===== config.mk =====
export PLATFORM = ihp-sg13g2
export DESIGN_NAME = load_store_unit
export DESIGN_NICKNAME = d
export VERILOG_FILES = /design/src/rtl/lsu_pkg.sv /design/src/rtl/load_extend.sv /design/src/rtl/load_store_unit.sv
export SDC_FILE = /design/constraint.sdc
export NUM_CORES = 1
export LEC_CHECK = 0
export BUFFER_PORTS_ARGS = -buffer_cell sg13g2_buf_2
export CORE_AREA = 18 18 207 210
export DETAILED_ROUTE_END_ITERATION = 12
export DIE_AREA = 0 0 225 228
export PLACE_DENSITY = 0.55
export SLEW_MARGIN = 20
export SYNTH_ARGS = -nofsm -noshare
export SYNTH_HDL_FRONTEND = slang
export SYNTH_HIERARCHICAL = 1
export SYNTH_SLANG_ARGS = --single-unit

===== constraint.sdc =====
create_clock -name clk -period 2.6 [get_ports clk]
set_input_delay 0.13 -clock clk [delete_from_list [all_inputs] [get_ports clk]]
set_output_delay 0.13 -clock clk [all_outputs]
set_load 0.02 [all_outputs]

===== src/rtl/lsu_pkg.sv =====
// Shared encodings, state type and access-decode helpers for the load/store unit.
package lsu_pkg;

   localparam int unsigned WORD_W    = 32;
   localparam int unsigned BE_W      = 4;
   localparam int unsigned LD_CTRL_W = 3;
   localparam int unsigned ST_CTRL_W = 2;
   localparam int unsigned OFF_W     = 2;

   localparam logic [LD_CTRL_W-1:0] LD_B  = 3'b000;
   localparam logic [LD_CTRL_W-1:0] LD_H  = 3'b001;
   localparam logic [LD_CTRL_W-1:0] LD_W  = 3'b010;
   localparam logic [LD_CTRL_W-1:0] LD_BU = 3'b100;
   localparam logic [LD_CTRL_W-1:0] LD_HU = 3'b101;

   localparam logic [ST_CTRL_W-1:0] ST_B = 2'b00;
   localparam logic [ST_CTRL_W-1:0] ST_H = 2'b01;
   localparam logic [ST_CTRL_W-1:0] ST_W = 2'b10;

   typedef enum logic [1:0] {
      S_IDLE = 2'd0,
      S_REQ  = 2'd1,
      S_DONE = 2'd2
   } lsu_state_t;

   typedef enum logic [1:0] {
      SZ_BYTE = 2'd0,
      SZ_HALF = 2'd1,
      SZ_WORD = 2'd2,
      SZ_BAD  = 2'd3
   } acc_size_t;

   // Request fields held on the bus while a request is outstanding
   typedef struct packed {
      logic              we;
      logic [BE_W-1:0]   be;
      logic [WORD_W-1:0] wdata;
   } bus_payload_t;

   // Access size from the ctrl code; SZ_BAD flags an illegal encoding
   function automatic acc_size_t access_size(input logic                 we,
                                             input logic [LD_CTRL_W-1:0] ld,
                                             input logic [ST_CTRL_W-1:0] st);
      acc_size_t sz;
      sz = SZ_BAD;
      if (we) begin
         case (st)
            ST_B:    sz = SZ_BYTE;
            ST_H:    sz = SZ_HALF;
            ST_W:    sz = SZ_WORD;
            default: sz = SZ_BAD;
         endcase
      end else begin
         case (ld)
            LD_B, LD_BU: sz = SZ_BYTE;
            LD_H, LD_HU: sz = SZ_HALF;
            LD_W:        sz = SZ_WORD;
            default:     sz = SZ_BAD;
         endcase
      end
      return sz;
   endfunction

   function automatic logic misaligned(input acc_size_t sz, input logic [OFF_W-1:0] off);
      logic bad;
      bad = 1'b0;
      case (sz)
         SZ_HALF: bad = off[0];
         SZ_WORD: bad = (off != 2'b00);
         default: bad = 1'b0;
      endcase
      return bad;
   endfunction

   function automatic logic [BE_W-1:0] be_for(input acc_size_t sz, input logic [OFF_W-1:0] off);
      logic [BE_W-1:0] be;
      be = '0;
      case (sz)
         SZ_BYTE: be = BE_W'(4'b0001 << off);
         SZ_HALF: be = BE_W'(4'b0011 << off);
         SZ_WORD: be = 4'b1111;
         default: be = '0;
      endcase
      return be;
   endfunction

   // Replicate the store source across every lane the access could hit
   function automatic logic [WORD_W-1:0] store_lanes(input acc_size_t sz,
                                                     input logic [WORD_W-1:0] wd);
      logic [WORD_W-1:0] lanes;
      lanes = '0;
      case (sz)
         SZ_BYTE: lanes = {4{wd[7:0]}};
         SZ_HALF: lanes = {2{wd[15:0]}};
         SZ_WORD: lanes = wd;
         default: lanes = '0;
      endcase
      return lanes;
   endfunction

endpackage


===== src/rtl/load_extend.sv =====
// Aligns a read word to the addressed lane and sign/zero-extends per load type.
module load_extend (
   input  logic [31:0] word,
   input  logic [1:0]  offset,
   input  logic [2:0]  load_ctrl,
   output logic [31:0] result
);
   import lsu_pkg::*;

   logic [WORD_W-1:0] shifted;

   always_comb begin
      result  = '0;
      shifted = word >> {offset, 3'b000};
      case (load_ctrl)
         LD_B:    result = {{24{shifted[7]}}, shifted[7:0]};
         LD_H:    result = {{16{shifted[15]}}, shifted[15:0]};
         LD_W:    result = shifted;
         LD_BU:   result = {24'd0, shifted[7:0]};
         LD_HU:   result = {16'd0, shifted[15:0]};
         default: result = '0;
      endcase
   end

endmodule


===== src/rtl/load_store_unit.sv =====
// Multicycle load/store unit: IDLE -> REQ (bus handshake) -> DONE, stalling the core
// until the access or its fault completes.
module load_store_unit #(
   parameter int unsigned ADDR_WIDTH = 32,
   parameter int unsigned DATA_WIDTH = 32
) (
   input  logic                  clk,
   input  logic                  rstN,
   input  logic                  memValid,
   input  logic                  memWrite,
   input  logic [2:0]            loadCtrl,
   input  logic [1:0]            storeCtrl,
   input  logic [ADDR_WIDTH-1:0] ALUResult,
   input  logic [DATA_WIDTH-1:0] writeData,
   output logic                  stall,
   output logic [DATA_WIDTH-1:0] readData,
   output logic                  readValid,
   output logic                  fault,
   output logic                  busReq,
   output logic                  busWe,
   output logic [ADDR_WIDTH-1:0] busAddr,
   output logic [3:0]            busBE,
   output logic [DATA_WIDTH-1:0] busWData,
   input  logic                  busReady,
   input  logic [DATA_WIDTH-1:0] busRData
);
   import lsu_pkg::*;

   lsu_state_t             state_q, state_d;
   logic                   req_q, req_d;
   logic [ADDR_WIDTH-1:0]  addr_q, addr_d;
   bus_payload_t           pay_q, pay_d;
   logic [LD_CTRL_W-1:0]   ld_ctrl_q, ld_ctrl_d;
   logic [OFF_W-1:0]       off_q, off_d;
   logic [DATA_WIDTH-1:0]  rdata_q, rdata_d;
   logic                   rvalid_q, rvalid_d;
   logic                   fault_q, fault_d;

   acc_size_t              size;
   logic                   bad;
   logic [WORD_W-1:0]      ext_word;

   assign size = access_size(memWrite, loadCtrl, storeCtrl);
   assign bad  = (size == SZ_BAD) || misaligned(size, ALUResult[1:0]);

   load_extend u_load_extend (
      .word      (busRData),
      .offset    (off_q),
      .load_ctrl (ld_ctrl_q),
      .result    (ext_word)
   );

   // Next-state and next-output logic
   always_comb begin
      state_d   = state_q;
      req_d     = req_q;
      addr_d    = addr_q;
      pay_d     = pay_q;
      ld_ctrl_d = ld_ctrl_q;
      off_d     = off_q;
      rdata_d   = rdata_q;
      rvalid_d  = 1'b0;
      fault_d   = 1'b0;

      case (state_q)
         S_IDLE: begin
            if (memValid) begin
               if (bad) begin
                  fault_d = 1'b1;
                  state_d = S_DONE;
               end else begin
                  req_d       = 1'b1;
                  addr_d      = {ALUResult[ADDR_WIDTH-1:2], 2'b00};
                  pay_d.we    = memWrite;
                  pay_d.be    = be_for(size, ALUResult[1:0]);
                  pay_d.wdata = memWrite ? store_lanes(size, writeData) : '0;
                  ld_ctrl_d   = loadCtrl;
                  off_d       = ALUResult[1:0];
                  state_d     = S_REQ;
               end
            end
         end
         S_REQ: begin
            if (busReady) begin
               req_d  = 1'b0;
               addr_d = '0;
               pay_d  = '0;
               if (!pay_q.we) begin
                  rdata_d  = ext_word;
                  rvalid_d = 1'b1;
                end
               state_d = S_DONE;
            end
         end
         S_DONE:  state_d = S_IDLE;
         default: state_d = S_IDLE;
      endcase
   end

   always_ff @(posedge clk or negedge rstN) begin
      if (!rstN) begin
         state_q   <= S_IDLE;
         req_q     <= 1'b0;
         addr_q    <= '0;
         pay_q     <= '0;
         ld_ctrl_q <= '0;
         off_q     <= '0;
         rdata_q   <= '0;
         rvalid_q  <= 1'b0;
         fault_q   <= 1'b0;
      end else begin
         state_q   <= state_d;
         req_q     <= req_d;
         addr_q    <= addr_d;
         pay_q     <= pay_d;
         ld_ctrl_q <= ld_ctrl_d;
         off_q     <= off_d;
         rdata_q   <= rdata_d;
         rvalid_q  <= rvalid_d;
         fault_q   <= fault_d;
      end
   end

   // Stall is combinational so the PC freezes in the same cycle memValid arrives
   assign stall = rstN && (((state_q == S_IDLE) && memValid) || (state_q == S_REQ));

   assign busReq    = req_q;
   assign busWe     = pay_q.we;
   assign busAddr   = addr_q;
   assign busBE     = pay_q.be;
   assign busWData  = pay_q.wdata;
   assign readData  = rdata_q;
   assign readValid = rvalid_q;
   assign fault     = fault_q;

endmodule


# Word-level counts from Yosys, hierarchy flattened
# Cells that the tools add are included.
# totals
output_inout_bits,105
in_bits,106
regBits,111
# classes
shifts,3
n_eq_ne,17
bitwise_logic,2
muxes,30
n_reduce_logical,17
# ops
cell,count
$pmux W32 S5,1
$mux W32,4
$mux W37,3
$pmux W32 S3,1
$pmux W37 S2,1
$pmux W32 S2,1
$shr A32 B5 Y32,1
$eq A3 B3 Y1 const B,4
$pmux W2 S3,2
$pmux W4 S3,1
$mux W1,9
$mux W2,4
$eq A2 B1 Y1 const B,3
$eq A2 B2 Y1 const B,3
$eq A3 B1 Y1 const B,2
$eq A3 B2 Y1 const B,2
$logic_not A2 Y1,3
$logic_not A3 Y1,2
$ne A2 B2 Y1 const B,3
$reduce_and A3 Y1,2
$pmux W1 S2,2
$pmux W2 S2,1
$reduce_and A4 Y1,1
$reduce_bool A2 Y1,2
7 further kinds,11

# Longest topological paths before layout
# Gate-level depths: netlist (run 1).
# logic_depth
ltp_word,10
mapped_depth,8

# Cells and area by module
# Netlist (run 1), hierarchy kept.
# modules_own_cells
module,cells_per_inst,n_inst,area_each_um2
load_store_unit,443,1,9144.5
load_extend,124,1,1411.1

# Worst setup path before layout (run 1)
# Ideal clock, no wire load.
# synth_timing
kind,flip-flop to flip-flop
from,register off_q[0]
to,"register rdata_q[25], in the netlist readData[25]"
synth_period_minus_slack_ns,1.215
t_arrival_ns,1.093
path_stages_with_launch,9
path_slack_ns,1.385
path_cell_list,dfrbpq_1 buf_16 mux2_1 mux2_1 a221oi_1 buf_4 buf_16 nand2_2 mux2_1
# synth_between
elab_chain_len,2
# synth_rtl
item,line,rtl
start: declaration,load_store_unit.sv:34,"logic [OFF_W-1:0] off_q, off_d;"
start signal: assignment,load_store_unit.sv:107,off_q <= '0;
start signal: assignment,load_store_unit.sv:117,off_q <= off_d;
$shr A32 B5 Y32,load_extend.sv:14,"shifted = word >> {offset, 3'b000};"
$pmux W32 S5,load_extend.sv:15,case (load_ctrl)
via ext_word[25],load_store_unit.sv:41,logic [WORD_W-1:0] ext_word;
end signal: assignment,load_store_unit.sv:118,rdata_q <= rdata_d;
end: declaration,load_store_unit.sv:35,"logic [DATA_WIDTH-1:0] rdata_q, rdata_d;"
# The timed path passes the listed nets, and every way through them passes these cells.
# A chain may end at the register's enable or synchronous reset.

# Worst setup path after layout (run 1)
# layout_timing
from,register off_q[0]
to,"register rdata_q[24], in the netlist readData[24]"
# Same word-level chain as after synthesis.

==> summary.md, run 1 <==
| Metric | Value |
|---|---|
| Outcome | complete, but fails checks |
| Failing checks | fanout limit |
| Synth Flop Type | dfrbpq_1 |
| Hold Vio Cnt, Final | 0 |
| Synth cell types | 35 |
| Share of layout cells above drive strength 1 | 30.1% |
| DR vias/cell | 5.72 |
| Root buffer cell | buf_8 |
| Pre-Repair DR Iteration Count | 6 |
| Fmax | 573 MHz |
| GRT Overall Usage | 6.95% |
| Hold Crit Class | input pin to register |
| H-tree depth | 4 |
| Mean Syn Cell Area | 18.6 um2 |
| Fin nets | 952 |
| Input/output buffers | 208 |
| Area Overhead vs Synth | 27.8% |
| Cts repair resizes | 0 |
| Final slew viol count | 0 |
| Worst rel slew slack | 78.1% |
| DR iter-0 viols | 300 |
| Critical path class | register to register |
| Post-Syn Instances | 567 |
| Post-route setup TNS | 0 ns |
| Fin cells | 847 |
| Initial antenna violation count | 0 |
| Clock Path Buffers | 2 |
| Max-capacitance violation count | 0 |
| Die span in x | 225 um |
| DRC | 0 |
| Placed cell area | 0.0122 mm2 |
| Vias in the first global route | 5224 |
| Number of CTS-inserted buffers | 17 |
| Worst path required time | 2.79 ns |
| Most frequent cells in the layout | 209 x buf_2, 109 x dfrbpq_1, 93 x mux2_1, 72 x nand2_1, 60 x buf_1 |
| CTS Sinks | 109 |
| Grt ovf | 0 |
| Ys Warns | 4 |
| Design Area, Final | 0.0135 mm2 |
| Post-detail-place hpwl | 21500 um |
| Peak supply drop | 12.9 mV |
| Max-fanout violation count | 1 |
| Synth Register Bits | 109 |
| Final setup viols | 0 |
| Avg WL per Cell | 31.5 um |
| Largest family of logic cells by synthesized area | multiplexers |
| ANT cells | 0 |
| Clock transition at the registers of the reported paths | 0.03 ns |
| Most common cell after layout, fill and taps aside | buf_2 |
| Top Ports | 211 |
| Compound-Gate Fraction of Synth Area | 7.64% |
| CP arrival | 1.93 ns |
| Initial core utilization | 29.6% |
| Clock Skews | 0.00694 ns |
| Post-synthesis simple-gate area fraction | 15.9% |
| Mux cell area share after synthesis | 16.7% |
| RSZ-0062 raised after global routing | no |
| # placed instances | 796 |
| Die ar. | 0.0513 mm2 |
| First-pass GRT wire length | 39400 um |
| Power per cell area | 508 mW/mm2 |
| Post-route ant nets | 0 |
| Synthesized cell area | 0.0106 mm2 |
| Via Count | 4846 |
| GPL Wtd Cong | 0.590 |
| Crit start category | register |
| Row count | 50 |
| Core Region | 0.0357 mm2 |
| Routed WL | 26700 um |
| Fin crit share | 67.1% |
| Largest net degree at the start of global routing | 17 |
| Die Y | 228 um |
| Sequential fraction of the synthesis area | 50.6% |
| Final min period | 1.74 ns |
| Worst-path fanout max | 8 |
| # Taps | 0 |
| Xor and xnor area share after synthesis | 0% |
| Worst skew pair latency | 0.30 ns |
| Leakage | 1.48 uW |
| Pre-CTS setup slack | 0.867 ns |
| CP Capture Type | register |
| CTS tree | built |
| Setup ws final | 0.855 ns |
| Tightest Pin Transition | 0.549 ns |
metal layers:
layer   share of wire (%)  vias up  global-route usage (%)  routed length (um)
Metal5                  0        -                       0                   0
Metal2                 49     2184                    16.2               13200
Metal4                2.4        0                   0.174                 627
Metal1                  -     2574                       -                   -
Metal3                 48       88                    11.9               12900
state kept, by name (all words and copies together), names as in the netlist:
name and flops:
busAddr 30, busBE 4, busReq 1, busWData 32, busWe 1, fault 1, ld_ctrl_q 3, off_q 2
readData 32, readValid 1, state_q 2
logic make-up after synthesis:
kind of cell | after synthesis
flip-flops | 109
buffers and inverters | 88
multiplexers | 97
AO/OA/AOI/OAI | 83
AND/OR/NAND/NOR | 189
other | 1
metrics by stage:
stage	hold slack [ns]	util [%]	total power, uW
6_report	0.0403	37.8	6850
5_1_grt	0.0224	37.8	7190
4_1_cts	0.0193	37.8	6920
3_5_place_dp	0.286	34.3	5460
3_3_place_gp	0.286	34.3	5450
2_1_floorplan	0.212	-	4730
power by group:
part	switching (uW)	internal (uW)	total (uW)
sequential	238	3130	3370
clock	488	925	1410
combinational	1130	939	2070
total	1850	4990	6850
synth_stat cells (3+ instances only):
cell / number / area, um2
buf_16: 7 / 318
nor3_1: 7 / 63.5
buf_1: 18 / 131
buf_8: 5 / 118
mux2_2: 4 / 79.8
inv_1: 45 / 245
o21ai_1: 57 / 517
a21o_1: 3 / 38.1
nand2_1: 72 / 523
dfrbpq_1: 109 / 5340
nor2b_1: 4 / 36.3
nand2b_1: 5 / 45.4
nor3_2: 3 / 49.0
nor4_2: 3 / 65.3
nand2_2: 10 / 109
buf_4: 5 / 72.6
and2_1: 11 / 99.8
mux2_1: 93 / 1690
buf_2: 7 / 63.5
a22oi_1: 15 / 163
nor2_1: 6 / 43.5
nand3_1: 57 / 517
a21oi_1: 5 / 45.4
cell type report:
class	count	area [um2]
inverter	46	256
timing repair buffer	301	2860
fill	2260	22200
tie	2	14.5
sequential	109	5340
multi-input combinational	369	4250
clock buffer	17	749
clock inverter	3	16.3
worst max-delay path, cell delays in order (launching register included):
cell	delay (ns)
dfrbpq_1	0.21
buf_1	0.20
mux2_1	0.22
and2_1	0.09
a221oi_1	0.36
buf_1	0.33
nand2_1	0.09
mux2_1	0.12
final timing paths:
kind / startpoint / to / slack [ns] / cells past startpoint
setup / recovery: off_q[0] / readData[24] / 0.86 / 7
hold / removal: loadCtrl[2] / ld_ctrl_q[2] / 0.04 / 2
setup reg to reg: off_q[0] / readData[24] / 0.86 / 7
hold reg to reg: busBE[0] / busBE[0] / 0.29 / 2
max in group asynchronous: rstN / readData[8] / 1.79 / 4
min in group asynchronous: rstN / busWData[7] / 0.25 / 2
repair_timing:
| item | CTS | global route |
|---|---|---|
| setup buffers | 0 | 0 |
| endpoints found under the hold margin | 31 | 0 |
| hold buffers | 31 | 0 |
Note: power is estimated with default switching activity, not from simulation.
==> inputs of run 2 (changes only) <==
Clock period 2.6 ns to 1.75 ns, I/O delays scaled along.
==> summary.md, run 2 (synthesis gave the netlist of run 1 again) <==
| Metric | Value |
|---|---|
| Worst R2R End | readData[11] |
| GRT Overall Usage | 7.03% |
| ANT cells | 0 |
| Cts repair resizes | 0 |
| Hold Crit Class | input pin to register |
| Avg WL per Cell | 31.6 um |
| Crit start category | register |
| Post-route ant nets | 0 |
| Via Count | 4956 |
| Fin util | 38.2% |
| Peak supply drop | 7.19 mV |
| Share of layout cells above drive strength 1 | 30.1% |
| Reg-to-reg critical path startpoint | off_q[0] |
| Failing checks | fanout limit |
| DR vias/cell | 5.76 |
| Initial core utilization | 29.6% |
| Worst path required time | 1.93 ns |
| Hold path endpoint | off_q[0] |
| Most common cell after layout, fill and taps aside | buf_2 |
| Worst-path fanout max | 7 |
| Power Total | 10200 uW |
| Max-capacitance violation count | 0 |
| Final setup viols | 0 |
| R2R depth | 7 |
| Row count | 50 |
| Area Overhead vs Synth | 29.2% |
| Vias in the first global route | 5349 |
| Core Region | 0.0357 mm2 |
| H-tree depth | 4 |
| Fin crit share | 82.8% |
| Postcts setup bufs | 0 |
| Fmax | 690 MHz |
| Clock Skews | 0.00280 ns |
| Grt ovf | 0 |
| Worst skew pair latency | 0.30 ns |
| Power per cell area | 750 mW/mm2 |
| Critical path class | register to register |
| CTS Hold Bufs | 33 |
| Most frequent cells in the layout | 211 x buf_2, 109 x dfrbpq_1, 93 x mux2_1, 72 x nand2_1, 67 x buf_1 |
| R2R setup slack | 0.30 ns |
| Final min period | 1.45 ns |
| Min-Delay Startpoint | ALUResult[0] |
| Input/output buffers | 208 |
| DRC | 0 |
| Clock transition at the registers of the reported paths | 0.03 ns |
| First-pass GRT wire length | 39800 um |
| Initial antenna violation count | 0 |
| Die ar. | 0.0513 mm2 |
| Hold Vio Cnt, Final | 0 |
| Max-fanout violation count | 1 |
| Post-route setup TNS | 0 ns |
| Number of CTS-inserted buffers | 17 |
| Pre-Repair DR Iteration Count | 4 |
| Largest net degree at the start of global routing | 17 |
| CP Capture Type | register |
| Tightest Pin Transition | 0.449 ns |
| Routed WL | 27100 um |
| Post-detail-place hpwl | 21900 um |
| DR iter-0 viols | 305 |
| Root buffer cell | buf_8 |
| Top Ports | 211 |
| Final slew viol count | 0 |
| Leakage | 1.47 uW |
| CTS Sinks | 109 |
| Worst Hold Depth | 2 |
| Worst rel slew slack | 82.1% |
| # Taps | 0 |
| CTS tree | built |
| Fin nets | 965 |
| CP arrival | 1.63 ns |
| GPL Wtd Cong | 0.587 |
| RSZ-0062 raised after global routing | no |
| Clock Path Buffers | 2 |
| Die span in x | 225 um |
| Die Y | 228 um |
| Outcome | complete, but fails checks |
[run 2: cell types whose count changed in the layout (fill, tap and decap cells not counted)]
cell	delta
buf_1	+7
dlygate4sd3_1	+2
buf_8	+2
buf_2	+2
[run 2: how the worst max path moves through the flow]
stage | cells past startpoint | startpoint | slack [ns] | end
after floorplan | 8 | off_q[0] | 0.53 | readData[25]
after global placement | 9 | storeCtrl[1] | 0.30 | busAddr[24]
after detailed placement | 9 | storeCtrl[1] | 0.28 | busAddr[24]
after CTS | 7 | off_q[0] | 0.31 | readData[11]
after global routing | 7 | off_q[0] | 0.21 | readData[11]
final | 7 | off_q[0] | 0.30 | readData[11]
[run 2: cell type report]
cell class | instances | area [um2]
multi-input cells | 369 | 4250
inverters | 46 | 256
flip-flops and latches | 109 | 5340
fillers | 2253 | 22000
repair buffers | 314 | 3010
tie cells | 2 | 14.5
clock buffers | 17 | 749
clock inverters | 3 | 16.3
[run 2: per-stage QoR]
step           instances  cell area [um2]  setup WS (ns)  hold slack, ns
6_report             860            13600          0.301          0.0202
5_1_grt              860            13600          0.212          0.0151
4_1_cts              860            13600          0.312         0.00870
3_5_place_dp         807            12300          0.280           0.260
3_3_place_gp         806            12300          0.296           0.255
2_1_floorplan        568            10600          0.535           0.169
[run 2: where the power goes]
group	internal, uW	switching, uW	total [uW]
clock network	1370	720	2100
logic	1430	1700	3120
registers	4650	354	5010
total	7450	2770	10200
[run 2: per-layer routing]
metal   routed length, um  track usage, %
Metal2              13500            16.4
Metal3              13300            12.2
Metal4                347               0
Metal5                  0               0
[run 2: critical path: stages, from the launching register on]
cell,delay [ns]
dfrbpq_1,0.21
buf_1,0.18
buf_1,0.20
buf_1,0.23
mux2_1,0.21
a21oi_1,0.09
o21ai_1,0.07
mux2_1,0.13
==> inputs of run 3 (changes only) <==
Settings changed: PLACE_DENSITY 0.55 to 0.57.
Clock period 1.75 ns to 1.2 ns, I/O delays scaled along.
==> summary.md, run 3 (synthesis gave the netlist of run 1 again) <==
| Metric | Value |
|---|---|
| Wire length on Metal3 | 13400 um |
| Number of CTS-inserted buffers | 17 |
| Fin nets | 1008 |
| Most frequent cells in the layout | 228 x buf_2, 107 x dfrbpq_1, 93 x mux2_1, 77 x buf_1, 68 x nand2_1 |
| Routed WL | 27000 um |
| Vias in the first global route | 5629 |
| Top Ports | 211 |
| Critical path class | register to register |
| CTS Sinks | 109 |
| Largest net degree at the start of global routing | 17 |
| Clock transition at the registers of the reported paths | 0.03 ns |
| Power per cell area | 1070 mW/mm2 |
| Clock Path Buffers | 2 |
| Leakage | 1.42 uW |
| CTS tree | built |
| Grt ovf | 0 |
| Final slew viol count | 0 |
| Crit start category | register |
| RSZ-0062 raised after global routing | yes |
| Worst-path fanout max | 6 |
| Tightest Pin Transition | 0.314 ns |
| DR iter-0 viols | 229 |
| Power Total | 15700 uW |
| Design Area, Final | 0.0146 mm2 |
| Die Y | 228 um |
| Failing checks | fanout limit, setup timing |
| Final setup viols | 15 |
| H-tree depth | 4 |
| # fillers | 2211 |
| ANT cells | 0 |
| CP arrival | 1.41 ns |
| Clock Skews | 0.00322 ns |
| Die span in x | 225 um |
| Worst path required time | 1.38 ns |
| Peak supply drop | 10.7 mV |
| First-pass GRT wire length | 40200 um |
| Most common cell after layout, fill and taps aside | buf_2 |
| GRT Overall Usage | 7.01% |
| Root buffer cell | buf_8 |
| GPL Wtd Cong | 0.591 |
| Post-detail-place hpwl | 21800 um |
| Worst skew pair latency | 0.30 ns |
| Initial core utilization | 29.6% |
| Wl on Metal2 | 13200 um |
| Die ar. | 0.0513 mm2 |
| Share of layout cells above drive strength 1 | 34.0% |
| Placed cell area | 0.0128 mm2 |
| # Taps | 0 |
| Hold Crit Class | input pin to register |
| Row count | 50 |
| Setup ws final | -0.0265 ns |
| Pre-Repair DR Iteration Count | 4 |
| Initial antenna violation count | 0 |
| Post-route ant nets | 0 |
| DR WL Metal4 | 407 um |
| Worst rel slew slack | 87.5% |
| Area Overhead vs Synth | 38.8% |
| Via Count | 5125 |
| Input/output buffers | 208 |
| Outcome | complete, but fails checks |
| Final min period | 1.23 ns |
| Fmax | 815 MHz |
| DR vias/cell | 5.60 |
| Hold Vio Cnt, Final | 0 |
| DRC | 0 |
| CP Capture Type | register |
| Core Region | 0.0357 mm2 |
| Avg WL per Cell | 29.5 um |
| Fin crit share | 102% |
| Max-fanout violation count | 1 |
| Max-capacitance violation count | 0 |
-- run 3: cell types whose count changed in the layout (fill, tap and decap cells not counted), sizes merged --
| cell | before | now |
|---|---|---|
| buf | 298 | 351 |
| dlygate4sd2 | 0 | 2 |
-- run 3: layer usage --
layer / part of all wire (%) / track usage (%)
Metal2: 49 / 16.1
Metal3: 50 / 12.3
Metal4: 1.5 / 0.0347
Metal5: 0.037 / 0
-- run 3: worst max-delay path, cell delays in order, from the launching register on --
cell and delay, ns:
dfrbpq_2 0.20, mux2_1 0.16, mux2_1 0.12, a221oi_1 0.19
buf_4 0.18, buf_1 0.09, nand2_1 0.05, mux2_1 0.12
-- run 3: what timing repair did --
action | CTS | global route
hold endpoints to repair | 35 | 0
pin swaps | 2 | 9
hold buffers | 35 | 0
gates resized for setup | 6 | 30
endpoints found under the setup margin | 15 | 92
setup buffers | 5 | 12
-- run 3: per-stage QoR --
stage	util, %	setup slack, ns	TNS [ns]	hold slack [ns]	cells
after floorplan	-	0.0175	0	0.142	568
after global placement	36.0	-0.0702	-1.16	0.223	833
after detailed placement	36.0	-0.0715	-1.40	0.229	833
after CTS	40.2	-0.0106	-0.0383	0.00859	905
after global routing	41.1	-0.0814	-1.47	0.0322	915
final	41.1	-0.0265	-0.221	0.0333	915
-- run 3: path summary, 6_finish.rpt --
| path | startpoint | to | slack [ns] | cells after the start |
|---|---|---|---|---|
| max in group asynchronous | rstN | busAddr[24] | 0.34 | 4 |
| worst max-delay path | off_q[0] | readData[19] | -0.03 | 7 |
| min in group asynchronous | rstN | busAddr[2] | 0.36 | 2 |
| worst max register to register | off_q[0] | readData[19] | -0.03 | 7 |
| worst min-delay path | writeData[29] | busWData[29] | 0.03 | 4 |
| worst min register to register | busAddr[31] | busAddr[31] | 0.30 | 2 |
-- run 3: power by group --
group          internal, uW  total (uW)  switching, uW
clock network          2120        3210           1090
logic                  2570        5160           2590
registers              6790        7310            521
-- run 3: area by class of cell --
class	count	area, um2	share of cell area, %
tie	2	14.5	0.0991
inverter	46	256	1.75
sequential	109	5340	36.5
multi-input combinational	369	4280	29.2
clock buffer	29	836	5.71
clock inverter	3	16.3	0.111
timing repair buffer	357	3900	26.6
